### src/rtl/eth_udp_hdr_inserter.sv
// eth_udp_hdr_inserter
// Store-and-forward framer: buffers one tlast-delimited payload frame, then
// emits a 42-byte Ethernet/IPv4/UDP header followed by the payload bytes.
// Total length, UDP length, IP ID and IPv4 header checksum are filled in
// for each frame. Oversize frames are swallowed and flagged.
//
// Ports:
//   clk, rst_n                      clock, asynchronous active-low reset
//   payload_in_tvalid/tready/tdata/tlast   8-bit AXIS payload input
//   mac_tx_tvalid/tready/tdata/tlast       8-bit AXIS frame output (registered)
//   first_byte_pulse                one-cycle pulse after header byte 0 is accepted
//   overflow_err                    one-cycle pulse after an oversize frame is dropped
module eth_udp_hdr_inserter #(
    parameter logic [47:0] DST_MAC     = 48'h02_00_00_00_00_02,
    parameter logic [47:0] SRC_MAC     = 48'h02_00_00_00_00_01,
    parameter logic [31:0] SRC_IP      = 32'hC0A8_010A,
    parameter logic [31:0] DST_IP      = 32'hC0A8_0114,
    parameter logic [15:0] SRC_PORT    = 16'd1234,
    parameter logic [15:0] DST_PORT    = 16'd5000,
    parameter logic [7:0]  TTL         = 8'd64,
    parameter int          MAX_PAYLOAD = 64
) (
    input  logic       clk,
    input  logic       rst_n,
    input  logic       payload_in_tvalid,
    output logic       payload_in_tready,
    input  logic [7:0] payload_in_tdata,
    input  logic       payload_in_tlast,
    output logic       mac_tx_tvalid,
    input  logic       mac_tx_tready,
    output logic [7:0] mac_tx_tdata,
    output logic       mac_tx_tlast,
    output logic       first_byte_pulse,
    output logic       overflow_err
);

    localparam int         AW      = (MAX_PAYLOAD > 1) ? $clog2(MAX_PAYLOAD) : 1;
    localparam logic [10:0] MAX_CNT = 11'(MAX_PAYLOAD);
    localparam logic [10:0] HDR_LEN = 11'd42;

    typedef enum logic [2:0] {
        S_IDLE = 3'd0,
        S_LOAD = 3'd1,
        S_CSUM = 3'd2,
        S_HDR  = 3'd3,
        S_PAY  = 3'd4,
        S_DROP = 3'd5
    } state_t;

    // IPv4 header checksum over the ten header words with the checksum word at
    // zero. Ten 16-bit words fit in 20 bits; two folds absorb every carry.
    function automatic logic [15:0] ip_csum(input logic [15:0] tot_len, input logic [15:0] id);
        logic [19:0] sum;
        sum = 20'h04500 + {4'h0, tot_len} + {4'h0, id} + 20'h04000
            + {4'h0, TTL, 8'h11}
            + {4'h0, SRC_IP[31:16]} + {4'h0, SRC_IP[15:0]}
            + {4'h0, DST_IP[31:16]} + {4'h0, DST_IP[15:0]};
        sum = {4'h0, sum[15:0]} + {16'h0000, sum[19:16]};
        sum = {4'h0, sum[15:0]} + {16'h0000, sum[19:16]};
        return ~sum[15:0];
    endfunction

    state_t      state_r, state_s;
    logic [10:0] cnt_r;          // payload bytes received; holds N until the frame is sent
    logic [10:0] ptr_r;          // index of the next frame byte to load into the output register
    logic [15:0] ip_id_r;
    logic [15:0] csum_r;
    logic        in_tready_r;
    logic        out_valid_r;
    logic [7:0]  out_data_r;
    logic        out_last_r;
    logic        fbp_r;
    logic        ovf_r;
    logic        ovf_s;
    logic [7:0]  pay_mem_r [MAX_PAYLOAD];

    logic        in_fire_s;
    logic        out_fire_s;
    logic        load_s;
    logic [10:0] last_idx_s;
    logic [15:0] tot_len_s;
    logic [15:0] udp_len_s;
    logic [335:0] hdr_vec_s;
    logic [8:0]  hsel_s;
    logic [7:0]  byte_s;

    assign in_fire_s  = payload_in_tvalid & in_tready_r;
    assign out_fire_s = out_valid_r & mac_tx_tready;
    assign last_idx_s = HDR_LEN + cnt_r - 11'd1;
    assign tot_len_s  = {5'd0, cnt_r} + 16'd28;
    assign udp_len_s  = {5'd0, cnt_r} + 16'd8;
    // A new byte may enter the output register when it is empty or draining.
    assign load_s     = ((state_r == S_HDR) || (state_r == S_PAY))
                        && (ptr_r < (HDR_LEN + cnt_r))
                        && (!out_valid_r || mac_tx_tready);

    assign hdr_vec_s = {DST_MAC, SRC_MAC, 16'h0800, 8'h45, 8'h00, tot_len_s, ip_id_r,
                        16'h4000, TTL, 8'h11, csum_r, SRC_IP, DST_IP,
                        SRC_PORT, DST_PORT, udp_len_s, 16'h0000};
    assign hsel_s    = 9'd335 - {ptr_r[5:0], 3'b000};

    // Select the header byte or buffered payload byte addressed by ptr_r.
    always_comb begin
        byte_s = 8'h00;
        if (ptr_r < HDR_LEN) begin
            byte_s = hdr_vec_s[hsel_s -: 8];
        end else begin
            byte_s = pay_mem_r[AW'(ptr_r - HDR_LEN)];
        end
    end

    // Next-state logic and drop-completion pulse.
    always_comb begin
        state_s = state_r;
        ovf_s   = 1'b0;
        case (state_r)
            S_IDLE, S_LOAD: begin
                if (in_fire_s) begin
                    if (cnt_r == MAX_CNT) begin
                        // this is byte MAX_PAYLOAD+1: the frame cannot fit
                        if (payload_in_tlast) begin
                            state_s = S_IDLE;
                            ovf_s   = 1'b1;
                        end else begin
                            state_s = S_DROP;
                        end
                    end else if (payload_in_tlast) begin
                        state_s = S_CSUM;
                    end else begin
                        state_s = S_LOAD;
                    end
                end else begin
                    state_s = state_r;
                end
            end
            S_CSUM: state_s = S_HDR;
            S_HDR: begin
                if (load_s && (ptr_r == (HDR_LEN - 11'd1))) begin
                    state_s = S_PAY;
                end else begin
                    state_s = S_HDR;
                end
            end
            S_PAY: begin
                if (out_fire_s && out_last_r) begin
                    state_s = S_IDLE;
                end else begin
                    state_s = S_PAY;
                end
            end
            S_DROP: begin
                if (in_fire_s && payload_in_tlast) begin
                    state_s = S_IDLE;
                    ovf_s   = 1'b1;
                end else begin
                    state_s = S_DROP;
                end
            end
            default: state_s = S_IDLE;
        endcase
    end

    // State register.
    always_ff @(posedge clk or negedge rst_n) begin
        if (!rst_n) begin
            state_r <= S_IDLE;
        end else begin
            state_r <= state_s;
        end
    end

    // Payload buffer write port; contents are don't-care until overwritten.
    always_ff @(posedge clk) begin
        if (in_fire_s && ((state_r == S_IDLE) || (state_r == S_LOAD)) && (cnt_r < MAX_CNT)) begin
            pay_mem_r[AW'(cnt_r)] <= payload_in_tdata;
        end
    end

    // Byte counter, IP ID and checksum bookkeeping.
    always_ff @(posedge clk or negedge rst_n) begin
        if (!rst_n) begin
            cnt_r   <= 11'd0;
            ip_id_r <= 16'h0000;
            csum_r  <= 16'h0000;
        end else begin
            if (in_fire_s && ((state_r == S_IDLE) || (state_r == S_LOAD))) begin
                cnt_r <= ((state_s == S_LOAD) || (state_s == S_CSUM)) ? (cnt_r + 11'd1) : 11'd0;
            end else if (state_r == S_PAY && out_fire_s && out_last_r) begin
                cnt_r   <= 11'd0;
                ip_id_r <= ip_id_r + 16'h0001;
            end
            if (state_r == S_CSUM) begin
                csum_r <= ip_csum(tot_len_s, ip_id_r);
            end
        end
    end

    // Registered AXIS output stage; holds data/last stable while stalled.
    always_ff @(posedge clk or negedge rst_n) begin
        if (!rst_n) begin
            ptr_r       <= 11'd0;
            out_valid_r <= 1'b0;
            out_data_r  <= 8'h00;
            out_last_r  <= 1'b0;
        end else if (state_r == S_CSUM) begin
            ptr_r <= 11'd0;
        end else if (load_s) begin
            out_valid_r <= 1'b1;
            out_data_r  <= byte_s;
            out_last_r  <= (ptr_r == last_idx_s);
            ptr_r       <= ptr_r + 11'd1;
        end else if (out_fire_s) begin
            out_valid_r <= 1'b0;
            out_data_r  <= 8'h00;
            out_last_r  <= 1'b0;
        end
    end

    // Registered status pulses and input ready.
    always_ff @(posedge clk or negedge rst_n) begin
        if (!rst_n) begin
            in_tready_r <= 1'b0;
            fbp_r       <= 1'b0;
            ovf_r       <= 1'b0;
        end else begin
            in_tready_r <= (state_s == S_IDLE) || (state_s == S_LOAD) || (state_s == S_DROP);
            // ptr_r is 1 exactly while header byte 0 sits in the output register
            fbp_r       <= (state_r == S_HDR) && out_fire_s && (ptr_r == 11'd1);
            ovf_r       <= ovf_s;
        end
    end

    assign payload_in_tready = in_tready_r;
    assign mac_tx_tvalid     = out_valid_r;
    assign mac_tx_tdata      = out_data_r;
    assign mac_tx_tlast      = out_last_r;
    assign first_byte_pulse  = fbp_r;
    assign overflow_err      = ovf_r;

endmodule

### config.mk
export PLATFORM = asap7
export DESIGN_NAME = eth_udp_hdr_inserter
export DESIGN_NICKNAME = d
export VERILOG_FILES = /design/src/rtl/eth_udp_hdr_inserter.sv
export SDC_FILE = /design/constraint.sdc
export NUM_CORES = 1
export LEC_CHECK = 0
export ABC_CLOCK_PERIOD_IN_PS = 1515
export BUFFER_PORTS_ARGS = -buffer_cell BUFx2_ASAP7_75t_R
export CORE_UTILIZATION = 30
export CORNER = WC
export DETAILED_ROUTE_END_ITERATION = 8
export GPL_ROUTABILITY_DRIVEN = 0
export PLACE_DENSITY = 0.52
export SKIP_CTS_REPAIR_TIMING = 1
export SYNTH_ARGS = -nofsm -noshare
export SYNTH_HDL_FRONTEND = slang
export SYNTH_SLANG_ARGS = --single-unit
### constraint.sdc
# times in ps, capacitances in fF
create_clock -name clk -period 1515 [get_ports clk]
set_clock_uncertainty 15 [all_clocks]
set_input_delay 454.5 -clock clk [delete_from_list [all_inputs] [get_ports clk]]
set_output_delay 454.5 -clock clk [all_outputs]
set_load 1 [all_outputs]
==> flow_summary.ini, run 1 <==
[pwr]
total_power_mw = 1.374
power.leakage_nw = 5925
pwr_density_cell_nw_per_um2 = 2899
max-vdd-ir-drop_uv = 962.3

[finish]
number_of_fillers_in_the_final_layout = 6997
final_layout_size_suffix_gt1_share_pct = 25.57
diodes = 0
areaGrowthSynthToFinish_pct = 2.864
fin_cells = 3944
finish.instance_area_sq_um = 473.9
layout.nets = 3574

[critical_path]
crit_path_frequent_cell = FAx1_ASAP7_75t_R
cp_max_fo = 17
setup.worst_path.class = register to register
worstPathBufferInverterCount = 1
critical_path.cell_chain = XOR2x2 > NOR2x1 > FAx1 > FAx1 > FAx1 > INVx1 > OA211x2 > OA31x2 > OA33x2 > OA211x2 > OR3x1 > XOR2x2 > OR4x1 > OR5x1 > AO21x1 > AOI221x1
critical-path-slowest-cell = DFFASRHQNx1_ASAP7_75t_R
critical_path.top_delay_family = compound AO/OA/AOI/OAI gates
critical_path_arrival_ps = 1257
timing.critical_path.to_type = register
worst_setup_sp_type = register
required_ps = 1606
cpPeakStageDelay_ps = 170

[sta]
rsz0062_at_grt = false
report.final.setup_viol = 0
finalWorstPathRequiredPeriod_ps = 1166
worst_slew_slack_as_a_fraction_of_its_limit_pct = 12.75
setup-tns-final_ps = 0
postLayoutSetupSlackWorst_ps = 349.3
timing_worst_slew_pin_value_ps = 279.2
report.final.slew_viol_count = 0
finalHoldViolCount = 0
layout_worst_path_cycle_share_pct = 76.94
fmaxAchievable_mhz = 857.8

[run_status]
outcome = finished, final reports clean

[clock_tree]
cts_buffer_depth = 3
clock_tree.htree_level_count = 2
ctsRootBufferMaster = BUFx8_ASAP7_75t_R
cts-buffers-inserted = 37
clk_latency_ps = 145
clkSinkCount = 582
path_clk_slew_ps = 25
cts_tree = done

[routing]
post_drt_via_cell_ratio = 8.305
final_antenna_net_count = 0
drc_violation_count_after_routing = 0
route.detailed.wl_per_inst_um = 3.034
initialDrtViolationCount = 732
drt_first_pass_iters = 4
route.vias.total = 32753
routed_wirelength_um = 11970

[die]
core.rowCount = 144
floorplan.initialDensity_pct = 30.27
floorplan.die.height_um = 41.19
num_io_pins = 26
dieWidth_um = 41.19
die_area_sq_um = 1696
design.core.area_sq_um = 1522

[placement]
postPlaceCellArea_sq_um = 456.7
place.detailed.instances = 3880
placement_setup_slack_ps = 353.7
detailedPlacementHpwl_um = 7574
port_buffers = 25

[global_route]
globalRouteTotalUtil_pct = 8.159
first_global_vias = 27741
grt_overflow_total = 0
grt_max_degree = 84
grt_pass1_wl_um = 17320

[yosys]
synthDistinctLibCells = 45
postSynth.asyncResetShare_pct = 12.03
synth.area.top_cells = DFFHQNx1_ASAP7_75t_R (32%), AO21x1_ASAP7_75t_R (9.0%), NAND2x1_ASAP7_75t_R (9.0%)
yosysWarningCount = 1
avgSynthCellArea_sq_um = 0.1245
post_synth_inst_count = 3700
yosys_register_bits = 582
netlist.area_leader.share_pct = 32.41
yosys.area.top_type = DFFHQNx1_ASAP7_75t_R
post_synth_instance_area_sq_um = 460.7
dominantRegCellSynth = DFFHQNx1_ASAP7_75t_R
synth_sequential_area_ratio_pct = 38.17

[worst_hold_path]
hold_path_class = register to register

[flow_run]
maxCapViolCount = 0
power by group:
part           total, mW  leakage (nW)  internal, mW  switching, mW
logic              0.643          3880         0.292          0.347
clock network      0.314           359         0.177          0.137
registers          0.417          1690         0.394         0.0209
sequential cells by signal, indices dropped and copies added, names as in the netlist:
name	cells
ip_id_r	16
mac_tx_tlast	1
first_byte_pulse	1
payload_in_tready	1
csum_r	16
pay_mem_r	512
cnt_r	11
state_r	3
overflow_err	1
mac_tx_tdata	8
ptr_r	11
mac_tx_tvalid	1
worst paths after layout:
kind                                  startpoint                       to  slack (ps)  cells past startpoint
max                         cnt_r[1]$_DFFE_PN0P_    csum_r[0]$_DFFE_PN0P_         349                     16
min                        csum_r[7]$_DFFE_PN0P_    csum_r[7]$_DFFE_PN0P_          70                      1
max reg2reg                 cnt_r[1]$_DFFE_PN0P_    csum_r[0]$_DFFE_PN0P_         349                     16
min reg2reg                csum_r[7]$_DFFE_PN0P_    csum_r[7]$_DFFE_PN0P_          70                      1
max in group asynchronous                  rst_n  ip_id_r[10]$_DFFE_PN0P_         983                      2
min in group asynchronous                  rst_n    ptr_r[10]$_DFFE_PN0P_         315                      1
layer usage:
metal | up-vias | GRT usage [%] | wire length, um
M5 | 0 | 1.127 | 182
M7 | - | 0 | 0
M2 | 18908 | 21.37 | 5375
M3 | 1486 | 15.62 | 5500
M6 | 0 | 0 | 0
M1 | 12236 | - | -
M4 | 123 | 1.650 | 908
per-stage QoR:
| stage | utilization (%) | hold slack, ps |
|---|---|---|
| after CTS | 31.13 | 69.62 |
| after global placement | 30.00 | 68.31 |
| final | 31.13 | 70.16 |
| after global routing | 31.13 | 72.18 |
| after floorplan | - | 64.04 |
| after detailed placement | 30.00 | 67.82 |
cells in the mapped netlist, types with 3 or more instances:
| cell type | count |
|---|---|
| AOI21x1_ASAP7_75t_R | 12 |
| AO31x2_ASAP7_75t_R | 4 |
| XOR2x2_ASAP7_75t_R | 23 |
| AO221x1_ASAP7_75t_R | 21 |
| BUFx6f_ASAP7_75t_R | 4 |
| AO21x1_ASAP7_75t_R | 475 |
| AO32x1_ASAP7_75t_R | 19 |
| DFFHQNx1_ASAP7_75t_R | 512 |
| AND5x1_ASAP7_75t_R | 8 |
| OAI21x1_ASAP7_75t_R | 64 |
| AND2x2_ASAP7_75t_R | 70 |
| XNOR2x1_ASAP7_75t_R | 3 |
| MAJx2_ASAP7_75t_R | 4 |
| NAND2x1_ASAP7_75t_R | 472 |
| AOI211x1_ASAP7_75t_R | 5 |
| OR4x1_ASAP7_75t_R | 38 |
| BUFx2_ASAP7_75t_R | 316 |
| NAND3x1_ASAP7_75t_R | 3 |
| NOR2x1_ASAP7_75t_R | 173 |
| OR3x1_ASAP7_75t_R | 88 |
| OR5x1_ASAP7_75t_R | 9 |
| AND3x1_ASAP7_75t_R | 296 |
| NOR3x1_ASAP7_75t_R | 3 |
| AO22x1_ASAP7_75t_R | 7 |
| OA33x2_ASAP7_75t_R | 4 |
| DFFASRHQNx1_ASAP7_75t_R | 70 |
| AOI221x1_ASAP7_75t_R | 3 |
| OAI22x1_ASAP7_75t_R | 10 |
| OA211x2_ASAP7_75t_R | 243 |
| XNOR2x2_ASAP7_75t_R | 74 |
| INVx1_ASAP7_75t_R | 288 |
| OA21x2_ASAP7_75t_R | 263 |
| AOI22x1_ASAP7_75t_R | 4 |
| OA31x2_ASAP7_75t_R | 11 |
| FAx1_ASAP7_75t_R | 3 |
| AND4x1_ASAP7_75t_R | 14 |
| OR2x2_ASAP7_75t_R | 72 |
| BUFx3_ASAP7_75t_R | 3 |
cells by family (layout without fill, tap and decap cells):
group           Yosys count  in the layout  synth area share (%)
compound gates         1149           1149                 26.03
other cells               1             70              0.009495
buf+inv                 613            427                 7.969
flops                   582            582                 38.17
xor+xnor                100            100                 3.491
simple gates           1248           1248                 24.08
fa+ha+maj                 7              7                0.2469
final cells by class:
type                       instances  area, sq um  share of cell area, %
clock buffer                      58        15.88                  3.351
clock inverter                     6        1.298                 0.2738
inverter                         288        12.70                  2.680
multi-input combinational       2504        248.1                  52.35
sequential                       582        175.8                  37.11
tap                              361        10.53                  2.221
tie                               70        3.062                 0.6461
timing repair buffer              75        6.488                  1.369
cells in the final DEF (no fill, tap or decap), types with 4 or more instances in the layout:
cell / netlist / layout
AND2x2_ASAP7_75t_R: 70 / 70
AND3x1_ASAP7_75t_R: 296 / 296
AND4x1_ASAP7_75t_R: 14 / 14
AND5x1_ASAP7_75t_R: 8 / 8
AO21x1_ASAP7_75t_R: 475 / 475
AO221x1_ASAP7_75t_R: 21 / 21
AO22x1_ASAP7_75t_R: 7 / 7
AO31x2_ASAP7_75t_R: 4 / 4
AO32x1_ASAP7_75t_R: 19 / 19
AOI211x1_ASAP7_75t_R: 5 / 5
AOI21x1_ASAP7_75t_R: 12 / 12
AOI22x1_ASAP7_75t_R: 4 / 4
BUFx16f_ASAP7_75t_R: 0 / 33
BUFx2_ASAP7_75t_R: 316 / 50
BUFx24_ASAP7_75t_R: 0 / 6
BUFx3_ASAP7_75t_R: 3 / 14
BUFx4f_ASAP7_75t_R: 2 / 4
BUFx5_ASAP7_75t_R: 0 / 12
BUFx6f_ASAP7_75t_R: 4 / 4
BUFx8_ASAP7_75t_R: 0 / 7
DFFASRHQNx1_ASAP7_75t_R: 70 / 70
DFFHQNx1_ASAP7_75t_R: 512 / 512
INVx1_ASAP7_75t_R: 288 / 285
MAJx2_ASAP7_75t_R: 4 / 4
NAND2x1_ASAP7_75t_R: 472 / 472
NOR2x1_ASAP7_75t_R: 173 / 173
OA211x2_ASAP7_75t_R: 243 / 243
OA21x2_ASAP7_75t_R: 263 / 263
OA31x2_ASAP7_75t_R: 11 / 11
OA33x2_ASAP7_75t_R: 4 / 4
OAI21x1_ASAP7_75t_R: 64 / 64
OAI22x1_ASAP7_75t_R: 10 / 10
OR2x2_ASAP7_75t_R: 72 / 72
OR3x1_ASAP7_75t_R: 88 / 88
OR4x1_ASAP7_75t_R: 38 / 38
OR5x1_ASAP7_75t_R: 9 / 9
TIEHIx1_ASAP7_75t_R: 1 / 70
XNOR2x2_ASAP7_75t_R: 74 / 74
XOR2x2_ASAP7_75t_R: 23 / 23
Power figures use the tool's default switching activity.
==> run 2: changes to the inputs <==
--- a/config.mk
+++ b/config.mk
@@ -5,13 +5,13 @@
 export SDC_FILE = /design/constraint.sdc
 export NUM_CORES = 1
 export LEC_CHECK = 0
-export ABC_CLOCK_PERIOD_IN_PS = 1515
+export ABC_CLOCK_PERIOD_IN_PS = 940
 export BUFFER_PORTS_ARGS = -buffer_cell BUFx2_ASAP7_75t_R
 export CORE_UTILIZATION = 30
 export CORNER = WC
 export DETAILED_ROUTE_END_ITERATION = 8
 export GPL_ROUTABILITY_DRIVEN = 0
-export PLACE_DENSITY = 0.52
+export PLACE_DENSITY = 0.54
 export SKIP_CTS_REPAIR_TIMING = 1
 export SYNTH_ARGS = -nofsm -noshare
 export SYNTH_HDL_FRONTEND = slang
==> constraint.sdc (replaced) <==
# times in ps, capacitances in fF
create_clock -name clk -period 940 [get_ports clk]
set_clock_uncertainty 15 [all_clocks]
set_input_delay 282 -clock clk [delete_from_list [all_inputs] [get_ports clk]]
set_output_delay 282 -clock clk [all_outputs]
set_load 1 [all_outputs]
==> flow_summary.ini, run 2 (synthesized netlist as in run 1, its figures left out) <==
[sta]
postLayoutSetupSlackWorst_ps = -41.60
layout_worst_path_cycle_share_pct = 104.4
timing_worst_slew_pin_value_ps = 268.8
finalHoldViolCount = 0
finalWorstPathRequiredPeriod_ps = 981.6
worst_slew_slack_as_a_fraction_of_its_limit_pct = 16.00
rsz0062_at_grt = true
report.final.slew_viol_count = 0
fmaxAchievable_mhz = 1019
report.final.setup_viol = 7

[finish]
fin_cells = 4041
diodes = 0
layout.cells.most_common = DFFHQNx1_ASAP7_75t_R
areaGrowthSynthToFinish_pct = 4.038
layout.nets = 3670
final_layout_size_suffix_gt1_share_pct = 27.55
finish.instance_area_sq_um = 479.3
top_register = pay_mem_r
fin_util_pct = 31.49
most-common-layout-cells = DFFHQNx1_ASAP7_75t_R (512), AO21x1_ASAP7_75t_R (475), NAND2x1_ASAP7_75t_R (472), AND3x1_ASAP7_75t_R (296), INVx1_ASAP7_75t_R (286)
biggestRegsByFlops = pay_mem_r: 512 flops, csum_r: 16 flops, ip_id_r: 16 flops
number_of_flip_flops_in_the_largest_register = 512

[global_route]
globalRouteTotalUtil_pct = 8.069
global_route.peak_usage_layer = M2
gr-usage-m4_pct = 1.518
use_m2_pct = 21.36
grt_overflow_total = 0
grt_pass1_wl_um = 17180
gr-usage-m3_pct = 15.47
grt_max_degree = 89
first_global_vias = 27691

[pwr]
share_comb_of_total_power_pct = 48.5
internal_power_mw = 1.355
power_frac_clock_pct = 20.8
power.switching_uw = 814.8
pwr_density_cell_nw_per_um2 = 4540
power.switching_fraction_pct = 37.45
power.leakage_nw = 6042
max-vdd-ir-drop_uv = 1786
proportion_of_power_drawn_by_flip_flops_and_latches_pct = 30.7
total_power_mw = 2.176

[critical_path]
crit_cells = 17
setup.worst_path.class = register to register
timing.critical_path.to_type = register
critical_path.top_delay_family = compound AO/OA/AOI/OAI gates
critical_path_arrival_ps = 1073
required_ps = 1032
critical-path-slowest-cell = DFFASRHQNx1_ASAP7_75t_R
worstPathBufferInverterCount = 3
ff2ff_path_depth = 17
cpPeakStageDelay_ps = 105
critical_path.cell_chain = BUFx2 > AND2x2 > XNOR2x1 > XNOR2x2 > FAx1 > INVx1 > OA211x2 > OA31x2 > OA33x2 > OA211x2 > OR3x2 > BUFx3 > OA21x2 > OA31x2 > OR5x1 > AND3x1 > NOR3x1
cp_max_fo = 6
worst_setup_sp_type = register

[die]
floorplan.initialDensity_pct = 30.27
core.rowCount = 144
num_io_pins = 26
design.core.area_sq_um = 1522
die_area_sq_um = 1696
dieWidth_um = 41.19
floorplan.die.height_um = 41.19

[flow_run]
maxCapViolCount = 0

[routing]
post_drt_via_cell_ratio = 8.214
initialDrtViolationCount = 933
final_antenna_net_count = 0
drt_first_pass_iters = 5
drc_violation_count_after_routing = 0
route.detailed.wl_per_inst_um = 2.940
route.vias.total = 33191
routed_wirelength_um = 11880

[placement]
place.detailed.instances = 3974
detailedPlacementHpwl_um = 7712
port_buffers = 25
postPlaceCellArea_sq_um = 464.0

[clock_tree]
clkSinkCount = 582
clock_tree.htree_level_count = 2
clk_latency_ps = 144
ctsRootBufferMaster = BUFx8_ASAP7_75t_R
cts-buffers-inserted = 37
cts_buffer_depth = 3
cts_tree = done
path_clk_slew_ps = 23

[run_status]
outcome = finished, violations left
violations = negative setup slack

[worst_hold_path]
hold_path_class = register to register
whs_path_depth = 1
==> run 2: cell count changes in the layout (fill, tap and decap cells not counted), sizes merged <==
cell     previous run  this run
INV               292       294
CKINVDC             2         3
BUF               133       227
==> run 2: path summary, 6_finish.rpt <==
check	slack [ps]	startpoint	endpoint
worst max-delay path	-42	cnt_r[2]$_DFFE_PN0P_	csum_r[14]$_DFFE_PN0P_
worst min-delay path	68	csum_r[7]$_DFFE_PN0P_	csum_r[7]$_DFFE_PN0P_
worst max register to register	-42	cnt_r[2]$_DFFE_PN0P_	csum_r[14]$_DFFE_PN0P_
worst min register to register	68	csum_r[7]$_DFFE_PN0P_	csum_r[7]$_DFFE_PN0P_
max in group asynchronous	573	rst_n	csum_r[4]$_DFFE_PN0P_
min in group asynchronous	156	rst_n	mac_tx_tdata[2]$_DFFE_PN0P_
==> run 2: layout make-up <==
class,instances,area (sq um)
Timing Repair Buffer,171,13.97
Tie cell,70,3.062
Multi-Input combinational cell,2504,248.1
Clock inverter,9,1.604
Fill cell,7041,1043
Clock buffer,56,13.47
Inverter,288,12.70
Sequential cell,582,175.8
Tap cell,361,10.53
==> run 2: through the flow <==
stage               worst slack [ps]  hold WS [ps]  TNS (ps)
finish                        -41.60         67.56    -225.9
global route                  -70.86         69.03    -433.0
CTS                           -64.00         67.36    -401.6
detailed placement            -57.48         67.58    -351.9
global placement              -52.85         67.13    -327.8
floorplan                     -93.31         64.04    -543.5
==> run 2: power groups by stage <==
stage	sequential [mW]	clock [mW]	combinational, mW
floorplan	0.678	0	0.866
global placement	0.686	0	1.04
detailed placement	0.685	0	1.04
CTS	0.667	0.459	1.05
global route	0.669	0.477	1.10
finish	0.667	0.453	1.06
==> run 2: worst register-to-register path: stages, from the launching register on <==
cell and delay [ps]:
DFFASRHQNx1_ASAP7_75t_R 105, BUFx2_ASAP7_75t_R 55, AND2x2_ASAP7_75t_R 38, XNOR2x1_ASAP7_75t_R 36, XNOR2x2_ASAP7_75t_R 64, FAx1_ASAP7_75t_R 43
INVx1_ASAP7_75t_R 38, OA211x2_ASAP7_75t_R 55, OA31x2_ASAP7_75t_R 38, OA33x2_ASAP7_75t_R 66, OA211x2_ASAP7_75t_R 59, OR3x2_ASAP7_75t_R 68
BUFx3_ASAP7_75t_R 38, OA21x2_ASAP7_75t_R 32, OA31x2_ASAP7_75t_R 48, OR5x1_ASAP7_75t_R 89, AND3x1_ASAP7_75t_R 38, NOR3x1_ASAP7_75t_R 20
==> run 2: per-layer routing <==
layer | wire length [um] | up-vias
M5 | 146 | 2
M3 | 5488 | 1517
M2 | 5362 | 19136
M7 | 0 | -
M1 | - | 12428
M6 | 0 | 0
M4 | 885 | 108
==> run 3: changes to the inputs <==
--- a/config.mk
+++ b/config.mk
@@ -11,6 +11,7 @@
 export CORNER = WC
 export DETAILED_ROUTE_END_ITERATION = 8
 export GPL_ROUTABILITY_DRIVEN = 0
+export MAX_ROUTING_LAYER = M5
 export PLACE_DENSITY = 0.54
 export SKIP_CTS_REPAIR_TIMING = 1
 export SYNTH_ARGS = -nofsm -noshare
==> flow_summary.ini, run 3 (synthesized netlist as in run 1, its figures left out) <==
[run_status]
outcome = finished, violations left
violations = negative setup slack

[flow_run]
maxCapViolCount = 0

[sta]
hold_slack_ps = 67.14
finalWorstPathRequiredPeriod_ps = 989.1
worst_slew_slack_as_a_fraction_of_its_limit_pct = 19.64
rsz0062_at_grt = true
fmaxAchievable_mhz = 1011
report.final.slew_viol_count = 0
report.final.setup_viol = 7
timing_worst_slew_pin_value_ps = 257.1
setup-tns-final_ps = -277.8
postLayoutSetupSlackWorst_ps = -49.06
layout_worst_path_cycle_share_pct = 105.2
finalHoldViolCount = 0

[finish]
areaGrowthSynthToFinish_pct = 4.054
most-common-layout-cells = DFFHQNx1_ASAP7_75t_R (512), AO21x1_ASAP7_75t_R (475), NAND2x1_ASAP7_75t_R (472), AND3x1_ASAP7_75t_R (296), INVx1_ASAP7_75t_R (285)
biggestRegsByFlops = pay_mem_r: 512 flops, csum_r: 16 flops, ip_id_r: 16 flops
diodes = 0
layout.nets = 3668
final_layout_size_suffix_gt1_share_pct = 27.50
number_of_flip_flops_in_the_largest_register = 512
number_of_fillers_in_the_final_layout = 7078
fin_util_pct = 31.49
top_register = pay_mem_r
seqCellArea_sq_um = 175.8
layout.cells.most_common = DFFHQNx1_ASAP7_75t_R
total_area_of_multi_input_combinational_cells_sq_um = 248.1

[global_route]
grt_overflow_total = 0
globalRouteTotalUtil_pct = 10.43
grt_pass1_wl_um = 17080
grt_max_degree = 77
first_global_vias = 27589

[clock_tree]
cts_tree = done
path_clk_slew_ps = 24
cts_buffer_depth = 3
clock_tree.htree_level_count = 2
clk_latency_ps = 146
clkSinkCount = 582
ctsRootBufferMaster = BUFx8_ASAP7_75t_R
cts-buffers-inserted = 36

[critical_path]
critical_path.top_delay_family = simple AND/OR/NAND/NOR gates
cpPeakStageDelay_ps = 101
required_ps = 1030
crit_path_frequent_cell = FAx1_ASAP7_75t_R
critical-path-slowest-cell = DFFASRHQNx1_ASAP7_75t_R
worstPathBufferInverterCount = 1
critical_path.cell_chain = XOR2x2 > NOR2x1 > FAx1 > FAx1 > FAx1 > INVx1 > OA211x2 > OA31x2 > OA33x2 > OA211x2 > OR3x2 > XOR2x2 > OR4x1 > OR5x1 > AND3x1 > NOR3x1
worst_setup_sp_type = register
timing.critical_path.to_type = register
setup.worst_path.class = register to register
cp_max_fo = 6
critical_path_arrival_ps = 1079

[routing]
wl_m3_um = 5420
initialDrtViolationCount = 733
routed_wirelength_um = 11780
routed-wl-m4_um = 862
post_drt_via_cell_ratio = 8.160
drt_first_pass_iters = 4
drc_violation_count_after_routing = 0
route.detailed.wl_per_inst_um = 2.918
route.vias.total = 32949
final_antenna_net_count = 0
m2_length_um = 5318

[pwr]
total_power_mw = 2.180
pwr_density_cell_nw_per_um2 = 4547
power.leakage_nw = 6039
max-vdd-ir-drop_uv = 2386

[die]
floorplan.die.height_um = 41.19
core.rowCount = 144
floorplan.initialDensity_pct = 30.27
dieWidth_um = 41.19
die_area_sq_um = 1696
num_io_pins = 26
design.core.area_sq_um = 1522

[worst_hold_path]
hold_path_class = register to register

[placement]
detailedPlacementHpwl_um = 7682
port_buffers = 25
-- run 3: cell count changes in the layout (fill, tap and decap cells not counted), moves of 2 or more --
cell                delta
BUFx8_ASAP7_75t_R      +3
INVx3_ASAP7_75t_R      -2
BUFx6f_ASAP7_75t_R     -2
BUFx5_ASAP7_75t_R      +4
INVx5_ASAP7_75t_R      +2
BUFx3_ASAP7_75t_R      -6
-- run 3: final cells by class --
class,count,area share (%)
tie cells,70,0.6387
multi-input cells,2504,51.76
clock inverters,6,0.2768
flip-flops and latches,582,36.68
inverters,288,2.649
repair buffers,170,2.896
well taps,361,2.196
clock buffers,57,2.905
-- run 3: final timing paths --
path / start / to / slack, ps / depth (start not counted)
max: cnt_r[1]$_DFFE_PN0P_ / csum_r[14]$_DFFE_PN0P_ / -49 / 16
min: mac_tx_tlast$_DFFE_PN0P_ / mac_tx_tlast$_DFFE_PN0P_ / 67 / 1
max in group asynchronous: rst_n / mac_tx_tdata[0]$_DFFE_PN0P_ / 574 / 2
min reg2reg: mac_tx_tlast$_DFFE_PN0P_ / mac_tx_tlast$_DFFE_PN0P_ / 67 / 1
min in group asynchronous: rst_n / mac_tx_tlast$_DFFE_PN0P_ / 158 / 1
max reg2reg: cnt_r[1]$_DFFE_PN0P_ / csum_r[14]$_DFFE_PN0P_ / -49 / 16
-- run 3: report_power, final --
group	internal, mW	switching [mW]
registers	0.635	0.0319
logic	0.484	0.562
clock network	0.244	0.216
total	1.36	0.810
-- run 3: routing by layer --
metal	vias up	track usage, %	part of all wire, %
M3	1529	15.37	46
M4	115	1.371	7.3
M6	0	-	0
M7	-	-	0
M1	12424	-	-
M5	0	1.083	1.5
M2	18881	21.25	45
-- run 3: metrics by stage --
step                      area [sq um]  worst slack, ps  instances
after floorplan                  464.0           -93.31       3769
after global placement           463.8           -62.98       3972
after detailed placement         463.8           -67.69       3972
after CTS                        479.1           -69.47       4035
after global routing             479.4           -67.62       4038
final                            479.4           -49.06       4038
-- run 3: worst register-to-register path: stages (launching register included) --
cell and delay, ps:
DFFASRHQNx1_ASAP7_75t_R 101, XOR2x2_ASAP7_75t_R 62, NOR2x1_ASAP7_75t_R 21, FAx1_ASAP7_75t_R 49, FAx1_ASAP7_75t_R 58, FAx1_ASAP7_75t_R 55
INVx1_ASAP7_75t_R 39, OA211x2_ASAP7_75t_R 56, OA31x2_ASAP7_75t_R 38, OA33x2_ASAP7_75t_R 66, OA211x2_ASAP7_75t_R 60, OR3x2_ASAP7_75t_R 73
XOR2x2_ASAP7_75t_R 52, OR4x1_ASAP7_75t_R 69, OR5x1_ASAP7_75t_R 83, AND3x1_ASAP7_75t_R 38, NOR3x1_ASAP7_75t_R 20
